This run uses the IHP SG13G2 PDK with a modified .lib file. The gates' delay, capacitance and power values were changed, so the results differ from those of the original IHP SG13G2. The other PDK files (.lef, .gds, wire RC) are unchanged.

## src/rtl/shdw_to_mb.sv

```systemverilog
// shdw_to_mb: bridges a MicroBlaze FSL pair to the SPARC shadow/error-injection
// logic. Decodes command words from the FSL slave, drives injection/reset/enable
// controls, and streams shadow dump data plus trailer/status words out through a
// small FIFO onto the FSL master.
module shdw_to_mb #(
  parameter int NCH      = 32,
  parameter int FIFO_DEP = 4
) (
  input  logic            clk,
  input  logic            rst,
  output logic [31:0]     fsl_m_data,
  output logic            fsl_m_ctrl,
  output logic            fsl_m_write,
  input  logic            fsl_m_full,
  output logic            fsl_s_read,
  input  logic [31:0]     fsl_s_data,
  input  logic            fsl_s_ctrl,
  input  logic            fsl_s_exists,
  output logic            err_en,
  output logic [11:0]     err_ctrl,
  output logic            sh_rst,
  output logic            c_en,
  output logic [NCH-1:0]  dump_en,
  input  logic [31:0]     sh_out,
  input  logic [NCH-1:0]  sh_out_vld,
  input  logic [NCH-1:0]  sh_out_done
);
  localparam int AW = $clog2(FIFO_DEP);
  localparam int CW = AW + 1;

  typedef enum logic [1:0] {S_IDLE, S_DUMP, S_TRAIL} state_t;

  state_t          r_state;
  logic [4:0]      r_ch;
  logic [15:0]     r_cnt;
  logic            r_err_en;
  logic [11:0]     r_err_ctrl;
  logic            r_sh_rst;
  logic            r_c_en;
  logic [NCH-1:0]  r_dump_en;

  // FIFO storage: bit 32 is the FSL control bit, [31:0] the data word
  logic [32:0]     r_mem [FIFO_DEP];
  logic [AW-1:0]   r_wp, r_rp;
  logic [CW-1:0]   r_fcnt;

  logic [3:0]      w_op;
  logic            w_empty, w_full, w_pop, w_push;
  logic            w_ch_bad, w_blk, w_read, w_dec;
  logic            w_vld, w_done, w_room2;
  logic [32:0]     w_pdat, w_head;
  logic [15:0]     w_cnt_inc;
  logic [CW-1:0]   w_fcnt_nxt;
  logic [NCH-1:0]  w_one, w_oh_cmd, w_oh_ch;
  logic            w_unused_ok;

  assign w_op       = fsl_s_data[31:28];
  assign w_empty    = (r_fcnt == '0);
  assign w_full     = (r_fcnt == CW'(FIFO_DEP));
  assign w_pop      = rst & ~w_empty & ~fsl_m_full;
  assign w_ch_bad   = ({27'b0, fsl_s_data[4:0]} >= 32'(NCH));
  // commands that push in their decode cycle must not be consumed while full
  assign w_blk      = w_full & ((w_op == 4'h5) | ((w_op == 4'h4) & w_ch_bad));
  assign w_read     = rst & (r_state == S_IDLE) & fsl_s_exists & ~(~fsl_s_ctrl & w_blk);
  assign w_dec      = w_read & ~fsl_s_ctrl;
  assign w_vld      = sh_out_vld[r_ch];
  assign w_done     = sh_out_done[r_ch];
  assign w_cnt_inc  = (r_cnt == 16'hFFFF) ? r_cnt : r_cnt + 16'd1;
  assign w_fcnt_nxt = r_fcnt + CW'(w_push) - CW'(w_pop);
  // dump_en only stays up while two entries would remain free, so a word
  // arriving one cycle after the drop still has a slot
  assign w_room2    = (w_fcnt_nxt <= CW'(FIFO_DEP - 2));
  assign w_one      = {{(NCH-1){1'b0}}, 1'b1};
  assign w_oh_cmd   = w_one << fsl_s_data[4:0];
  assign w_oh_ch    = w_one << r_ch;
  assign w_head     = r_mem[r_rp];
  assign w_unused_ok = ^fsl_s_data[27:12];

  assign fsl_m_data  = w_empty ? 32'h0 : w_head[31:0];
  assign fsl_m_ctrl  = ~w_empty & w_head[32];
  assign fsl_m_write = w_pop;
  assign fsl_s_read  = w_read;
  assign err_en      = r_err_en;
  assign err_ctrl    = r_err_ctrl;
  assign sh_rst      = r_sh_rst;
  assign c_en        = r_c_en;
  assign dump_en     = r_dump_en;

  // select what (if anything) enters the FIFO this cycle
  always_comb begin
    w_push = 1'b0;
    w_pdat = '0;
    case (r_state)
      S_IDLE: begin
        if (w_dec && w_op == 4'h5) begin
          w_push = 1'b1;
          w_pdat = {1'b1, 4'h5, 14'b0, w_full, r_c_en, r_err_ctrl};
        end else if (w_dec && w_op == 4'h4 && w_ch_bad) begin
          w_push = 1'b1;
          w_pdat = {1'b1, 4'hD, 7'b0, fsl_s_data[4:0], 16'h0};
        end
      end
      S_DUMP: begin
        w_push = w_vld;
        w_pdat = {1'b0, sh_out};
      end
      S_TRAIL: begin
        w_push = ~w_full;
        w_pdat = {1'b1, 4'hD, 7'b0, r_ch, r_cnt};
      end
      default: ;
    endcase
  end

  // FIFO data array, no reset needed: occupancy gates the outputs
  always_ff @(posedge clk) begin
    if (w_push) r_mem[r_wp] <= w_pdat;
  end

  // FIFO pointers and occupancy
  always_ff @(posedge clk) begin
    if (!rst) begin
      r_wp   <= '0;
      r_rp   <= '0;
      r_fcnt <= '0;
    end else begin
      if (w_push) r_wp <= r_wp + AW'(1);
      if (w_pop)  r_rp <= r_rp + AW'(1);
      r_fcnt <= w_fcnt_nxt;
    end
  end

  // command decode / dump sequencing with registered control outputs
  always_ff @(posedge clk) begin
    if (!rst) begin
      r_state    <= S_IDLE;
      r_ch       <= '0;
      r_cnt      <= '0;
      r_err_en   <= 1'b0;
      r_err_ctrl <= '0;
      r_sh_rst   <= 1'b0;
      r_c_en     <= 1'b0;
      r_dump_en  <= '0;
    end else begin
      r_err_en  <= 1'b0;
      r_sh_rst  <= 1'b0;
      r_dump_en <= '0;
      case (r_state)
        S_IDLE: begin
          if (w_dec) begin
            case (w_op)
              4'h1: begin
                r_err_ctrl <= fsl_s_data[11:0];
                r_err_en   <= 1'b1;
              end
              4'h2: r_sh_rst <= 1'b1;
              4'h3: r_c_en   <= fsl_s_data[0];
              4'h4: begin
                if (!w_ch_bad) begin
                  r_ch      <= fsl_s_data[4:0];
                  r_cnt     <= '0;
                  r_state   <= S_DUMP;
                  r_dump_en <= w_room2 ? w_oh_cmd : '0;
                end
              end
              default: ;
            endcase
          end
        end
        S_DUMP: begin
          if (w_vld) r_cnt <= w_cnt_inc;
          if (w_done) r_state   <= S_TRAIL;
          else        r_dump_en <= w_room2 ? w_oh_ch : '0;
        end
        S_TRAIL: begin
          if (!w_full) r_state <= S_IDLE;
        end
        default: r_state <= S_IDLE;
      endcase
    end
  end
endmodule

```

## config.mk

```make
export PLATFORM = ihp-sg13g2
export DESIGN_NAME = shdw_to_mb
export DESIGN_NICKNAME = d
export VERILOG_FILES = /design/src/rtl/shdw_to_mb.sv
export SDC_FILE = /design/constraint.sdc
export NUM_CORES = 1
export LEC_CHECK = 0
export ABC_AREA = 1
export BUFFER_PORTS_ARGS = -buffer_cell sg13g2_buf_4
export CAP_MARGIN = 25
export CORE_ASPECT_RATIO = 0.6
export CORE_MARGIN = 24
export CORE_UTILIZATION = 51
export DETAILED_ROUTE_END_ITERATION = 8
export LIB_FILES = /design/modified/sg13g2_stdcell_typ_1p20V_25C.lib
export PLACE_DENSITY = 0.78
export SETUP_SLACK_MARGIN = 0.1
export SLEW_MARGIN = 20
export SYNTH_ARGS = -nofsm -noshare
export SYNTH_HDL_FRONTEND = slang
export SYNTH_SLANG_ARGS = --single-unit
```

## constraint.sdc

```tcl
create_clock -name clk -period 2 [get_ports clk]
set_input_delay 0.4 -clock clk [delete_from_list [all_inputs] [get_ports clk]]
set_output_delay 0.4 -clock clk [all_outputs]
set_load 0.01 [all_outputs]
```

## ihp-sg13g2_excerpts/config.mk

```make
# From ihp-sg13g2/config.mk (excerpt)
# The design's config.mk overrides what is set with ?=.
export DONT_USE_CELLS += \
sg13g2_lgcp_1 \
sg13g2_sighold \
sg13g2_slgcp_1 \
sg13g2_dfrbp_2
export CORE_MARGIN ?= 17.5
export PLACE_DENSITY ?= 0.65
export MIN_ROUTING_LAYER    ?= Metal2
export MAX_ROUTING_LAYER    ?= Metal5
```

## ihp-sg13g2_excerpts/tech.lef

```lef
# From ihp-sg13g2/lef/sg13g2_tech.lef (excerpt)
LAYER Metal1
  TYPE ROUTING ;
  DIRECTION HORIZONTAL ;
  PITCH 0.42 ;
  WIDTH 0.16 ;
END Metal1
LAYER Metal2
  TYPE ROUTING ;
  DIRECTION VERTICAL ;
  PITCH 0.48 ;
  WIDTH 0.20 ;
END Metal2
LAYER Metal3
  TYPE ROUTING ;
  DIRECTION HORIZONTAL ;
  PITCH 0.42 ;
  WIDTH 0.20 ;
END Metal3
LAYER Metal4
  TYPE ROUTING ;
  DIRECTION VERTICAL ;
  PITCH 0.48 ;
  WIDTH 0.20 ;
END Metal4
LAYER Metal5
  TYPE ROUTING ;
  DIRECTION HORIZONTAL ;
  PITCH 0.42 ;
  WIDTH 0.20 ;
END Metal5
# From ihp-sg13g2/lef/sg13g2_stdcell.lef (excerpt)
SITE CoreSite
  CLASS CORE ;
  SIZE 0.48 BY 3.78 ;
END CoreSite
```

## ihp-sg13g2_excerpts/setRC.tcl

```tcl
# From ihp-sg13g2/setRC.tcl (excerpt)
# kohm/um and pF/um, for estimates until the routed wires are extracted.
set_layer_rc -layer Metal2 -resistance 2.53519E-03 -capacitance 1.69121E-04
set_layer_rc -layer Metal3 -resistance 1.54329E-03 -capacitance 1.82832E-04
set_layer_rc -layer Metal4 -resistance 6.31424E-04 -capacitance 1.66454E-04
set_layer_rc -layer Metal5 -resistance 6.84051E-04 -capacitance 8.57431E-05
set_wire_rc -signal -resistance 2.07259E-03 -capacitance 1.73072E-04
set_wire_rc -clock -resistance 2.48603E-03 -capacitance 1.44812E-04
```

## ihp-sg13g2_excerpts/modified/cells.lib

```liberty
/* Modified .lib (not the original IHP SG13G2 values) */
/* Excerpt of the modified library that the flow read. It holds, for a selection of cell families,
   the type with the most instances after synthesis of run 1. Some cells of the worst setup path
   after synthesis of run 1 are included. Some of that path's arcs have their delay table, with only
   the index points near the path's slews and loads. Where several tables fit an arc's edges, the
   slowest sets its delay; tables that set no delay on this path are left out. The other tables are
   samples, cut to their first index points. Other cells, attributes and tables are omitted. */
/* /design/modified/sg13g2_stdcell_typ_1p20V_25C.lib (modified) */
library (sg13g2_stdcell_typ_1p20V_25C) {
  delay_model : table_lookup;
  capacitive_load_unit (1,pf);
  leakage_power_unit : "1pW";
  time_unit : "1ns";
  voltage_unit : "1V";
  nom_voltage : 1.2;
  power_lut_template (POWER_7x7ds1) {
    variable_1 : input_transition_time;
    variable_2 : total_output_net_capacitance;
  }
  lu_table_template (TIMING_DELAY_7x7ds1) {
    variable_1 : input_net_transition;
    variable_2 : total_output_net_capacitance;
  }
  power_lut_template (passive_POWER_7x1ds1) {
    variable_1 : input_transition_time;
  }
  cell (sg13g2_a21oi_1) {
    area : 9.072;
    cell_leakage_power : 152.254;
    pin (Y) {
      direction : "output";
      function : "!((A1*A2)+B1)";
      max_capacitance : 0.3;
      timing () {
        related_pin : "A1";
        timing_sense : negative_unate;
        timing_type : combinational;
        cell_rise (TIMING_DELAY_7x7ds1) {
          index_1 ("0.0186, 0.0966");
          index_2 ("0.001, 0.0234, 0.039");
          values ( \
            "0.0436265, 0.166194, 0.249924", \
            "0.0675625, 0.196381, 0.280506" \
          );
        }
      }
    }
    pin (A1) {
      direction : "input";
      capacitance : 0.00349615;
    }
    pin (A2) {
      direction : "input";
      capacitance : 0.00353741;
    }
    pin (B1) {
      direction : "input";
      capacitance : 0.00333882;
    }
  }
  cell (sg13g2_and2_1) {
    area : 9.072;
    cell_leakage_power : 181.645;
    pin (X) {
      direction : "output";
      function : "(A*B)";
      max_capacitance : 0.3;
      timing () {
        related_pin : "A";
        timing_sense : positive_unate;
        timing_type : combinational;
        cell_rise (TIMING_DELAY_7x7ds1) {
          index_1 ("0.0186, 0.0966");
          index_2 ("0.001, 0.0234, 0.039");
          values ( \
            "0.0662975, 0.135082, 0.178785", \
            "0.0984872, 0.168245, 0.211872" \
          );
        }
      }
    }
    pin (A) {
      direction : "input";
      capacitance : 0.00216118;
    }
    pin (B) {
      direction : "input";
      capacitance : 0.0021557;
    }
  }
  cell (sg13g2_buf_1) {
    area : 7.2576;
    cell_leakage_power : 157.753;
    pin (X) {
      direction : "output";
      function : "A";
      max_capacitance : 0.3;
    }
    pin (A) {
      direction : "input";
      capacitance : 0.00258026;
    }
  }
  cell (sg13g2_buf_4) {
    area : 14.5152;
    pin (X) {
      direction : "output";
      function : "A";
      max_capacitance : 1.2;
      timing () {
        related_pin : "A";
        timing_sense : positive_unate;
        timing_type : combinational;
        cell_rise (TIMING_DELAY_7x7ds1) {
          index_1 ("0.0186, 0.0966, 0.174");
          index_2 ("0.001, 0.0936");
          values ( \
            "0.0644851, 0.13329", \
            "0.102431, 0.172312", \
            "0.129283, 0.201414" \
          );
        }
      }
    }
    pin (A) {
      direction : "input";
      capacitance : 0.00422045;
    }
  }
  cell (sg13g2_dfrbpq_1) {
    area : 48.9888;
    cell_leakage_power : 459.464;
    pin (Q) {
      direction : "output";
      function : "IQ";
      max_capacitance : 0.3;
      timing () {
        related_pin : "CLK";
        timing_sense : non_unate;
        timing_type : rising_edge;
        cell_rise (TIMING_DELAY_7x7ds1) {
          index_1 ("0.0186, 0.0966");
          index_2 ("0.001, 0.0234, 0.039");
          values ( \
            "0.24541, 0.347843, 0.415849", \
            "0.304396, 0.407732, 0.47592" \
          );
        }
      }
    }
    pin (CLK) {
      direction : "input";
      capacitance : 0.00274198;
      internal_power () {
        rise_power (passive_POWER_7x1ds1) {
          index_1 ("0.0186, 0.0966");
          values ( \
            "0.00751182, 0.00724914" \
          );
        }
      }
    }
    pin (D) {
      direction : "input";
      capacitance : 0.00140542;
    }
    pin (RESET_B) {
      direction : "input";
      capacitance : 0.00503579;
    }
    ff (IQ,IQN) {
      clear : "RESET_B'";
      clocked_on : "CLK";
      next_state : "D";
    }
  }
  cell (sg13g2_inv_1) {
    area : 5.4432;
    cell_leakage_power : 95.1348;
    pin (Y) {
      direction : "output";
      function : "!(A)";
      max_capacitance : 0.3;
    }
    pin (A) {
      direction : "input";
      capacitance : 0.00346961;
    }
  }
  cell (sg13g2_inv_2) {
    area : 7.2576;
    pin (Y) {
      direction : "output";
      function : "!(A)";
      max_capacitance : 0.6;
      timing () {
        related_pin : "A";
        timing_sense : negative_unate;
        timing_type : combinational;
        cell_rise (TIMING_DELAY_7x7ds1) {
          index_1 ("0.0186, 0.0966");
          index_2 ("0.001, 0.0468, 0.078");
          values ( \
            "0.0218158, 0.102849, 0.15561", \
            "0.0410695, 0.154594, 0.20947" \
          );
        }
      }
    }
    pin (A) {
      direction : "input";
      capacitance : 0.0068666;
    }
  }
  cell (sg13g2_nand2_1) {
    area : 7.2576;
    cell_leakage_power : 123.493;
    pin (Y) {
      direction : "output";
      function : "!(A*B)";
      max_capacitance : 0.3;
      internal_power () {
        related_pin : "B";
        rise_power (POWER_7x7ds1) {
          index_1 ("0.0186, 0.0966");
          index_2 ("0.001, 0.0234, 0.039");
          values ( \
            "0.00113171, 0.00121731, 0.00120299", \
            "0.0010432, 0.00113833, 0.00114134" \
          );
        }
      }
    }
    pin (A) {
      direction : "input";
      capacitance : 0.00343426;
    }
    pin (B) {
      direction : "input";
      capacitance : 0.00354396;
    }
  }
  cell (sg13g2_nand3_1) {
    area : 9.072;
    pin (Y) {
      direction : "output";
      function : "!(A*B*C)";
      max_capacitance : 0.3;
      timing () {
        related_pin : "A";
        timing_sense : negative_unate;
        timing_type : combinational;
        cell_fall (TIMING_DELAY_7x7ds1) {
          index_1 ("0.0186, 0.0966, 0.174");
          index_2 ("0.001, 0.0234");
          values ( \
            "0.0434903, 0.178441", \
            "0.0687264, 0.21491", \
            "0.0847769, 0.249806" \
          );
        }
      }
    }
    pin (A) {
      direction : "input";
      capacitance : 0.00342693;
    }
    pin (B) {
      direction : "input";
      capacitance : 0.00358129;
    }
    pin (C) {
      direction : "input";
      capacitance : 0.00354521;
    }
  }
  cell (sg13g2_nor2_2) {
    area : 10.8864;
    pin (Y) {
      direction : "output";
      function : "!(A+B)";
      max_capacitance : 0.3;
      timing () {
        related_pin : "B";
        timing_sense : negative_unate;
        timing_type : combinational;
        cell_rise (TIMING_DELAY_7x7ds1) {
          index_1 ("0.0186, 0.0966, 0.174");
          index_2 ("0.001, 0.0234, 0.039");
          values ( \
            "0.0403792, 0.129112, 0.188468", \
            "0.0670604, 0.173215, 0.233903", \
            "0.0807898, 0.210097, 0.276153" \
          );
        }
      }
    }
    pin (A) {
      direction : "input";
      capacitance : 0.00725415;
    }
    pin (B) {
      direction : "input";
      capacitance : 0.0070054;
    }
  }
  cell (sg13g2_nor3_1) {
    area : 9.072;
    cell_leakage_power : 133.118;
    pin (Y) {
      direction : "output";
      function : "!(A+B+C)";
      max_capacitance : 0.3;
    }
    pin (A) {
      direction : "input";
      capacitance : 0.00376372;
    }
    pin (B) {
      direction : "input";
      capacitance : 0.00377783;
    }
    pin (C) {
      direction : "input";
      capacitance : 0.00362345;
    }
  }
  cell (sg13g2_o21ai_1) {
    area : 9.072;
    cell_leakage_power : 141.837;
    pin (Y) {
      direction : "output";
      function : "!((A1+A2)*B1)";
      max_capacitance : 0.3;
      timing () {
        related_pin : "B1";
        timing_sense : negative_unate;
        timing_type : combinational;
        when : "(!A1 * A2)";
        cell_rise (TIMING_DELAY_7x7ds1) {
          index_1 ("0.0186, 0.0966");
          index_2 ("0.001, 0.0234, 0.039");
          values ( \
            "0.0256871, 0.101786, 0.153028", \
            "0.0489922, 0.144311, 0.196667" \
          );
        }
      }
      internal_power () {
        related_pin : "B1";
        rise_power (POWER_7x7ds1) {
          index_1 ("0.0186, 0.0966");
          index_2 ("0.001, 0.0234");
          values ( \
            "0.00189875, 0.00247455", \
            "0.0017268, 0.00220992" \
          );
        }
      }
    }
    pin (A1) {
      direction : "input";
      capacitance : 0.00343898;
    }
    pin (A2) {
      direction : "input";
      capacitance : 0.00340741;
    }
    pin (B1) {
      direction : "input";
      capacitance : 0.00327382;
    }
  }
  cell (sg13g2_or2_1) {
    area : 9.072;
    cell_leakage_power : 114.895;
    pin (X) {
      direction : "output";
      function : "(A+B)";
      max_capacitance : 0.3;
      timing () {
        related_pin : "A";
        timing_sense : positive_unate;
        timing_type : combinational;
        cell_rise (TIMING_DELAY_7x7ds1) {
          index_1 ("0.0186, 0.0966, 0.174");
          index_2 ("0.001, 0.0234");
          values ( \
            "0.079477, 0.172501", \
            "0.131878, 0.225639", \
            "0.165671, 0.260658" \
          );
        }
      }
    }
    pin (A) {
      direction : "input";
      capacitance : 0.00222187;
    }
    pin (B) {
      direction : "input";
      capacitance : 0.00206741;
    }
  }
  cell (sg13g2_tiehi) {
    area : 7.2576;
    cell_leakage_power : 52.2595;
    pin (L_HI) {
      direction : "output";
      function : "1";
    }
  }
  cell (sg13g2_xnor2_1) {
    area : 14.5152;
    cell_leakage_power : 319.418;
    pin (Y) {
      direction : "output";
      function : "!(A^B)";
      max_capacitance : 0.3;
      timing () {
        related_pin : "A";
        timing_sense : non_unate;
        timing_type : combinational;
        cell_rise (TIMING_DELAY_7x7ds1) {
          index_1 ("0.0186, 0.0966");
          index_2 ("0.001, 0.0234, 0.039");
          values ( \
            "0.0734347, 0.25166, 0.373068", \
            "0.110616, 0.295087, 0.416987" \
          );
        }
      }
    }
    pin (A) {
      direction : "input";
      capacitance : 0.00517205;
    }
    pin (B) {
      direction : "input";
      capacitance : 0.00468125;
    }
  }
}
```

(results with the modified .lib)
Use of the excerpt's cells after synthesis of run 1
- cells by type (cell ; number ; area (um2)):
    nand2_1 ; 278 ; 2017.6
    o21ai_1 ; 234 ; 2122.8
    dfrbpq_1 ; 211 ; 10336.6
    inv_1 ; 178 ; 968.9
    a21oi_1 ; 156 ; 1415.2
    buf_1 ; 89 ; 645.9
    nand3_1 ; 78 ; 707.6
    nor3_1 ; 18 ; 163.3
    buf_4 ; 7 ; 101.6
    nor2_2 ; 6 ; 65.3
    inv_2 ; 4 ; 29.0
    xnor2_1 ; 1 ; 14.5
    and2_1 ; 1 ; 9.1
    or2_1 ; 1 ; 9.1
    tiehi ; 1 ; 7.3
    other types (14) ; 215 ; 2168.2
    total ; 1478 ; 20782.1

Cell delays on the worst setup path before layout of run 1
Ideal clock, no wire load.
- kind: flip-flop to flip-flop
- launch clock arrival: 0.0000 ns
- arc by arc (cell ; timing arc ; edge in and out ; input transition (ns) ; load (pF) ; cell delay (ns) ; output arrival (ns)):
    dfrbpq_1 ; CLK -> Q ; rise -> rise ; 0.0000 ; 0.0172 ; 0.3052 ; 0.3052
    nand2_2 ; A -> Y ; rise -> fall ; 0.1245 ; 0.0134 ; 0.0874 ; 0.3926
    nor2_2 ; B -> Y ; fall -> rise ; 0.0679 ; 0.0070 ; 0.0838 ; 0.4764
    nand3_1 ; A -> Y ; rise -> fall ; 0.0717 ; 0.0096 ; 0.1152 ; 0.5915
    nand2b_2 ; A_N -> Y ; fall -> fall ; 0.1084 ; 0.0137 ; 0.1538 ; 0.7454
    inv_2 ; A -> Y ; fall -> rise ; 0.0661 ; 0.0070 ; 0.0466 ; 0.7920
    nand3_1 ; A -> Y ; rise -> fall ; 0.0372 ; 0.0161 ; 0.1424 ; 0.9344
    nor2_2 ; B -> Y ; fall -> rise ; 0.1572 ; 0.0105 ; 0.1303 ; 1.0648
    nand2_2 ; A -> Y ; rise -> fall ; 0.1086 ; 0.0102 ; 0.0749 ; 1.1397
    nor2_2 ; B -> Y ; fall -> rise ; 0.0569 ; 0.0214 ; 0.1420 ; 1.2817
    nand3_1 ; A -> Y ; rise -> fall ; 0.1412 ; 0.0058 ; 0.1120 ; 1.3936
    o21ai_1 ; A2 -> Y ; fall -> rise ; 0.0907 ; 0.0044 ; 0.1083 ; 1.5019
    buf_4 ; A -> X ; rise -> rise ; 0.0875 ; 0.0283 ; 0.1186 ; 1.6206
    nand2_2 ; A -> Y ; rise -> fall ; 0.0431 ; 0.0102 ; 0.0552 ; 1.6758
    buf_4 ; A -> X ; fall -> fall ; 0.0563 ; 0.0335 ; 0.0939 ; 1.7697
    o21ai_1 ; B1 -> Y ; fall -> rise ; 0.0373 ; 0.0068 ; 0.0520 ; 1.8217
    nand2_2 ; A -> Y ; rise -> fall ; 0.1059 ; 0.0065 ; 0.0643 ; 1.8860
    o21ai_1 ; A2 -> Y ; fall -> rise ; 0.0467 ; 0.0014 ; 0.0705 ; 1.9565
- arrival: 1.9565 ns
- data required time: 1.8009 ns
- slack: -0.1556 ns

(results with the modified .lib)
==> flow_summary.toml, run 1 <==
[global_routing]
antenna_found_initial = 0
grt_max_degree = 9
overflow = 0
grt_pass1_wl_mm = 83.5
grt_util_all_layers_pct = 11.0
grt_pass1_vias = 12500

[setup_path]
worstPathRequired_ns = 2.09
crit_slowest_cell = "dfrbpq_2"
crit_type = "reg -> reg"
worstPathCellList = "nand2_2 -> nor2_2 -> nand3_1 -> nand2b_2 -> inv_2 -> nand3_1 -> nor2_2 -> nand2_2 -> nor2_2 -> buf_1 -> buf_1 -> buf_1 -> buf_1 -> buf_1 -> buf_2 -> buf_8 -> nand2_2 -> nor2_2 -> o21ai_1 -> nand2_2 -> o21ai_1"
crit_arrival_ns = 2.47
path_common_cell = "buf_1"
path_delay_family = "simple AND/OR/NAND/NOR gates"
slowest_delay_ns = 0.30
path_buf_inv = 8
cp_max_fo = 4
end_kind = "flip-flop"
startpoint_type = "flip-flop"

[cells_and_area]
layout_commonest_cell = "o21ai_1"
drive_above_1_share_pct = 23.5
fin_nets = 2319
final_cell_mix = "234 x o21ai_1, 231 x nand2_1, 211 x tiehi"
area_delta_synth_final_pct = 51.8
design_area_um2 = 31500
fin_cells = 2186
n_antenna_cell = 0
final_util_pct = 80.2

[run_status]
status = "complete, but fails checks"
violations = "negative setup slack"

[cts]
ctsRootBufferMaster = "buf_8"
cts_buffers = 32
cts-hold-fix-buffers = 0
tritoncts = "built"
path_clk_slew_ns = 0.02
htreeDepth = 2
clk_path_buf_depth = 3
insertion_delay_ns = 0.28
clock_sinks = 211

[sta]
period_share_pct = 119
rsz0062_at_grt = "true"
drv_slew = 0
hold_viol = 0
tns_ns = -36.26
max_freq_mhz = 419
holdWs_ns = 0.343
tightest_slew_ns = 0.441
maxSlewHeadroom_pct = 82.4
setup_ws_ns = -0.387
fin_skew_ns = 0.00940
post-route-min-period_ns = 2.39
drv_fanout = 0
finalSetupViolCount = 184

[routing]
viasPerCell = 5.79
wl_per_cell_um = 27.0
vias = 12600
antenna_left = 0
first_pass_iters = 5
drc = 0
drt_wl_total_mm = 59.0
drt_iter0_markers = 897

[floorplan]
ios = 215
start_util_pct = 52.8
row_count = 40
dieArea_um2 = 63100
core_um2 = 39300
die_x_um = 309
die_y_um = 204
nWellTaps = 0

[flow_run]
cap_violations = 0

[yosys]
synthCells = 1478
yosys_warnings = 1
syn_avg_cell_area_um2 = 14.1
ys_types = 29
ys_ff_latch = 211
synth-seq-area-share_pct = 49.7
synthesis.area_um2 = 20800

[power]
p_per_area_nw_per_um2 = 291
ir_drop_mv = 17.7
p_leak_nw = 894
total_power_mw = 9.17

[place]
dp_cells = 2043
place_area_um2 = 27000
globalplace.congestion = 0.565
post-dp-hpwl_mm = 41.9
place_ws_ns = -0.333
port_buffers = 198

[min_path]
worstHoldPathType = "in -> reg"
[worst reg2reg max path: stages, from the launching register on]
cell and delay, ns:
dfrbpq_2 0.30, nand2_2 0.08, nor2_2 0.11, nand3_1 0.10
nand2b_2 0.14, inv_2 0.06, nand3_1 0.15, nor2_2 0.18
nand2_2 0.09, nor2_2 0.12, buf_1 0.08, buf_1 0.06
buf_1 0.06, buf_1 0.06, buf_1 0.06, buf_2 0.07
buf_8 0.06, nand2_2 0.05, nor2_2 0.11, o21ai_1 0.12
nand2_2 0.07, o21ai_1 0.05
[routing by layer]
layer	routed length (um)	share of wire [%]	vias up	global-route usage (%)
Metal1	-	-	6293	-
Metal2	29600	50	5728	25.4
Metal3	25900	44	595	19.1
Metal4	3170	5.4	33	0.196
Metal5	376	0.64	-	0.0437
[final timing paths]
kind                   from      endpoint  slack [ns]  depth (start not counted)
min          fsl_s_data[11]  err_ctrl[11]        0.34                          3
min reg2reg    r_mem[1][29]  r_mem[1][29]        0.42                          2
max                r_cnt[0]     r_cnt[13]       -0.39                         21
max reg2reg        r_cnt[0]     r_cnt[13]       -0.39                         21
[cell usage after synthesis]
cell,n,area share [%]
a21o_1,9,0.55
a21oi_1,156,6.8
a21oi_2,1,0.070
a221oi_1,3,0.21
a22oi_1,1,0.052
and2_1,1,0.044
buf_1,89,3.1
buf_2,19,0.83
buf_4,7,0.49
dfrbpq_1,211,50
inv_1,178,4.7
inv_2,4,0.14
nand2_1,278,9.7
nand2_2,7,0.37
nand2b_1,74,3.2
nand2b_2,1,0.070
nand3_1,78,3.4
nand3b_1,4,0.24
nand4_1,66,3.5
nor2_1,11,0.38
nor2_2,6,0.31
nor2b_1,6,0.26
nor3_1,18,0.79
nor3_2,1,0.079
nor4_1,12,0.63
o21ai_1,234,10
or2_1,1,0.044
tiehi,1,0.035
xnor2_1,1,0.070
[area by class of cell]
cell class              instances  area, um^2
inverters                     182        1050
fillers                      1450        7800
clock inverters                 1        10.9
tie cells                     211        1530
multi-input cells             969        8810
repair buffers                579        8400
flip-flops and latches        211       10300
clock buffers                  33        1390
[power breakdown]
| part | switching, mW | total [mW] | internal, mW |
|---|---|---|---|
| sequential | 0.0293 | 3.98 | 3.95 |
| clock | 1.31 | 3.41 | 2.10 |
| combinational | 0.959 | 1.78 | 0.818 |
| total | 2.30 | 9.17 | 6.87 |
[sequential cells by signal, indices dropped and copies added (netlist names), named ones only]
signal    count
c_en          1
dump_en      32
err_ctrl     12
err_en        1
r_ch          5
r_cnt        16
r_fcnt        3
r_mem       132
r_rp          2
r_state       2
r_wp          2
sh_rst        1
[cells by family after synthesis]
| kind of cell | Yosys count | synth area share, % |
|---|---|---|
| flops | 211 | 49.7 |
| xor+xnor | 1 | 0.0698 |
| other cells | 1 | 0.0349 |
| simple gates | 564 | 23.0 |
| buf+inv | 297 | 9.23 |
| compound gates | 404 | 17.9 |
[timing repair]
item,in CTS,in global routing
endpoints found under the hold margin,0,0
setup endpoints to repair,218,219
gates cloned,0,0
setup buffers,88,21
gates resized for setup,120,170
pin swaps,53,87
No activity file was read; power rests on OpenSTA's default activity.
==> inputs of run 2 (changes only) <==
- ABC_AREA: 1 -> not set
(results with the modified .lib)
==> flow_summary.toml, run 2 <==
[routing]
antenna_left = 0
vias = 8350
drt_wl_total_mm = 45.1
first_pass_iters = 5
wl_per_cell_um = 31.0
drc = 0
drt_iter0_markers = 560
viasPerCell = 5.73

[yosys]
ys_ff_latch = 211
synth_ff_type = "dfrbpq_1"
synth-seq-area-share_pct = 50.9
yosys.area.top_type = "dfrbpq_1"
netlist_top_cells_count = "211 x dfrbpq_1, 145 x mux2_1, 95 x nand2_1"
netlist.area_leader.share_pct = 50.9
ys_types = 40
synthTopCellsByArea = "dfrbpq_1 51%, mux2_1 13%, mux4_1 9.4%"
synthCells = 939
yosys_warnings = 1
synthesis.area_um2 = 20300
syn_avg_cell_area_um2 = 21.6
synthMostInstantiatedCell = "dfrbpq_1"

[cts]
tritoncts = "built"
insertion_delay_ns = 0.28
ctsRootBufferMaster = "buf_8"
htreeDepth = 2
path_clk_slew_ns = 0.03
clk_path_buf_depth = 3
cts_buffers = 32
cts-hold-fix-buffers = 0
clock_sinks = 211

[power]
ir_drop_mv = 9.09
p_leak_nw = 983
internal_power_mw = 6.23
p_clk_share_pct = 43.8
p_switching_mw = 1.47
seq_power_share_pct = 51.0
pwr-share-comb_pct = 5.2
swShare_pct = 19.1
p_per_area_nw_per_um2 = 285

[run_status]
violations = "negative setup slack"
status = "complete, but fails checks"

[setup_path]
reg2reg_from = "r_ch[0]"
rr_worst_depth = 13
cp_max_fo = 5
startpoint = "r_ch[0]"
end_kind = "flip-flop"
endpoint = "r_cnt[0]"
crit_arrival_ns = 2.20
worstPathRequired_ns = 2.10
crit_type = "reg -> reg"
reg2reg_to = "r_cnt[0]"
startpoint_type = "flip-flop"
rrSetupSlack_ns = -0.09

[sta]
tns_ns = -8.10
max_freq_mhz = 478
setup_ws_ns = -0.0939
drv_fanout = 0
maxSlewHeadroom_pct = 74.6
post-route-min-period_ns = 2.09
hold_viol = 0
fin_skew_ns = 0.0124
period_share_pct = 105
drv_slew = 0
holdWs_ns = 0.303
tightest_slew_ns = 0.638
finalSetupViolCount = 178
rsz0062_at_grt = "true"

[global_routing]
grt_pass1_wl_mm = 67.4
antenna_found_initial = 0
grt_util_all_layers_pct = 9.32
grt_max_degree = 9
grt_pass1_vias = 9021
overflow = 0

[place]
post-dp-hpwl_mm = 36.4
globalplace.congestion = 0.586
port_buffers = 198

[cells_and_area]
fin_nets = 1589
area_delta_synth_final_pct = 33.0
nFillCells = 1689
regMostFlops = "r_mem"
multi_input_area_um2 = 8620
n_antenna_cell = 0
layout_commonest_cell = "buf_4"
register_area_um2 = 10300
largest_register_ffs = 132
final_cell_mix = "212 x buf_4, 211 x tiehi, 205 x dfrbpq_1"
drive_above_1_share_pct = 26.6

[floorplan]
dieArea_um2 = 61900
row_count = 40
start_util_pct = 52.2
core_um2 = 38900
ios = 215
die_y_um = 203
nWellTaps = 0
die_x_um = 306

[flow_run]
cap_violations = 0

[min_path]
worstHoldPathType = "in -> reg"
## run 2: cell types whose count changed after synthesis, moves of 50 or more
cell	before	now
o21ai_1	234	23
nand2_1	278	95
inv_1	178	17
mux2_1	0	145
a21oi_1	156	44
nand2b_1	74	5
nand3_1	78	12
nand4_1	66	12
mux4_1	0	50
## run 2: power by group through the flow
stage          logic (mW)  clock network (mW)  registers [mW]
4_1_cts             0.385                3.40            3.92
2_1_floorplan       0.203                   0            3.95
5_1_grt             0.429                3.54            3.92
3_3_place_gp        0.355                   0            3.95
3_5_place_dp        0.363                   0            3.95
6_report            0.399                3.37            3.92
## run 2: metrics by stage
step                      setup WS [ns]  instance area (um^2)  std cells  utilization (%)  power, mW
final                           -0.0939                 27000       1456             69.5       7.70
after global routing             -0.225                 27000       1456             69.5       7.89
after CTS                        -0.109                 26900       1452             69.2       7.71
after detailed placement         -0.150                 24900       1400             63.9       4.32
after global placement           -0.126                 24900       1400             63.9       4.31
after floorplan                  0.0691                 21900       1149                -       4.15
## run 2: routing by layer
| layer | global-route usage (%) | part of all wire [%] | up-vias | wire [um] |
|---|---|---|---|---|
| Metal2 | 21.5 | 51 | 3810 | 22900 |
| Metal1 | - | - | 4349 | - |
| Metal3 | 16.2 | 47 | 183 | 21300 |
| Metal5 | 0 | 0.062 | - | 28 |
| Metal4 | 0.0961 | 2.0 | 8 | 895 |
## run 2: worst min path at each step
stage | cells after the start | slack [ns] | start | end
after global placement | 2 | 0.44 | err_ctrl[5] | err_ctrl[5]
after floorplan | 2 | 0.41 | r_cnt[15] | r_cnt[15]
after CTS | 3 | 0.28 | fsl_s_data[7] | err_ctrl[7]
final | 3 | 0.30 | fsl_s_data[7] | err_ctrl[7]
after detailed placement | 2 | 0.45 | err_ctrl[5] | err_ctrl[5]
after global routing | 3 | 0.27 | fsl_s_data[7] | err_ctrl[7]
## run 2: kinds of logic (layout without fill, tap and decap cells)
family | Yosys count | after routing | synth area share, %
xor gates and xnor gates | 4 | 4 | 0.286
buffers and inverters | 109 | 416 | 7.28
muxes | 195 | 195 | 22.3
and+or+nand+nor | 306 | 306 | 13.6
other | 1 | 211 | 0.0357
AOI/OAI and AO/OA | 113 | 113 | 5.58
DFF | 211 | 211 | 50.9
## run 2: what timing repair did
| action | 4_1_cts | 5_1_grt |
|---|---|---|
| pin swaps | 21 | 4 |
| endpoints found under the setup margin | 199 | 209 |
| setup buffers | 18 | 4 |
| resized for setup | 65 | 13 |
## run 2: worst max-delay path, stage by stage (launching register included)
cell and delay (ns):
dfrbpq_2 0.37, mux4_1 0.32, mux2_2 0.18, nor3_2 0.15, buf_1 0.11, buf_1 0.06, buf_1 0.06, buf_1 0.07
nor3_2 0.07, buf_1 0.09, a21oi_2 0.14, buf_1 0.11, mux2_1 0.11, and2_1 0.08
## run 2: layout make-up
| cell class | count | area share (%) |
|---|---|---|
| clock inverters | 1 | 0.0403 |
| inverters | 19 | 0.403 |
| repair buffers | 363 | 18.5 |
| flip-flops and latches | 211 | 38.3 |
| multi-input cells | 618 | 31.9 |
| clock buffers | 33 | 5.14 |
| tie cells | 211 | 5.67 |
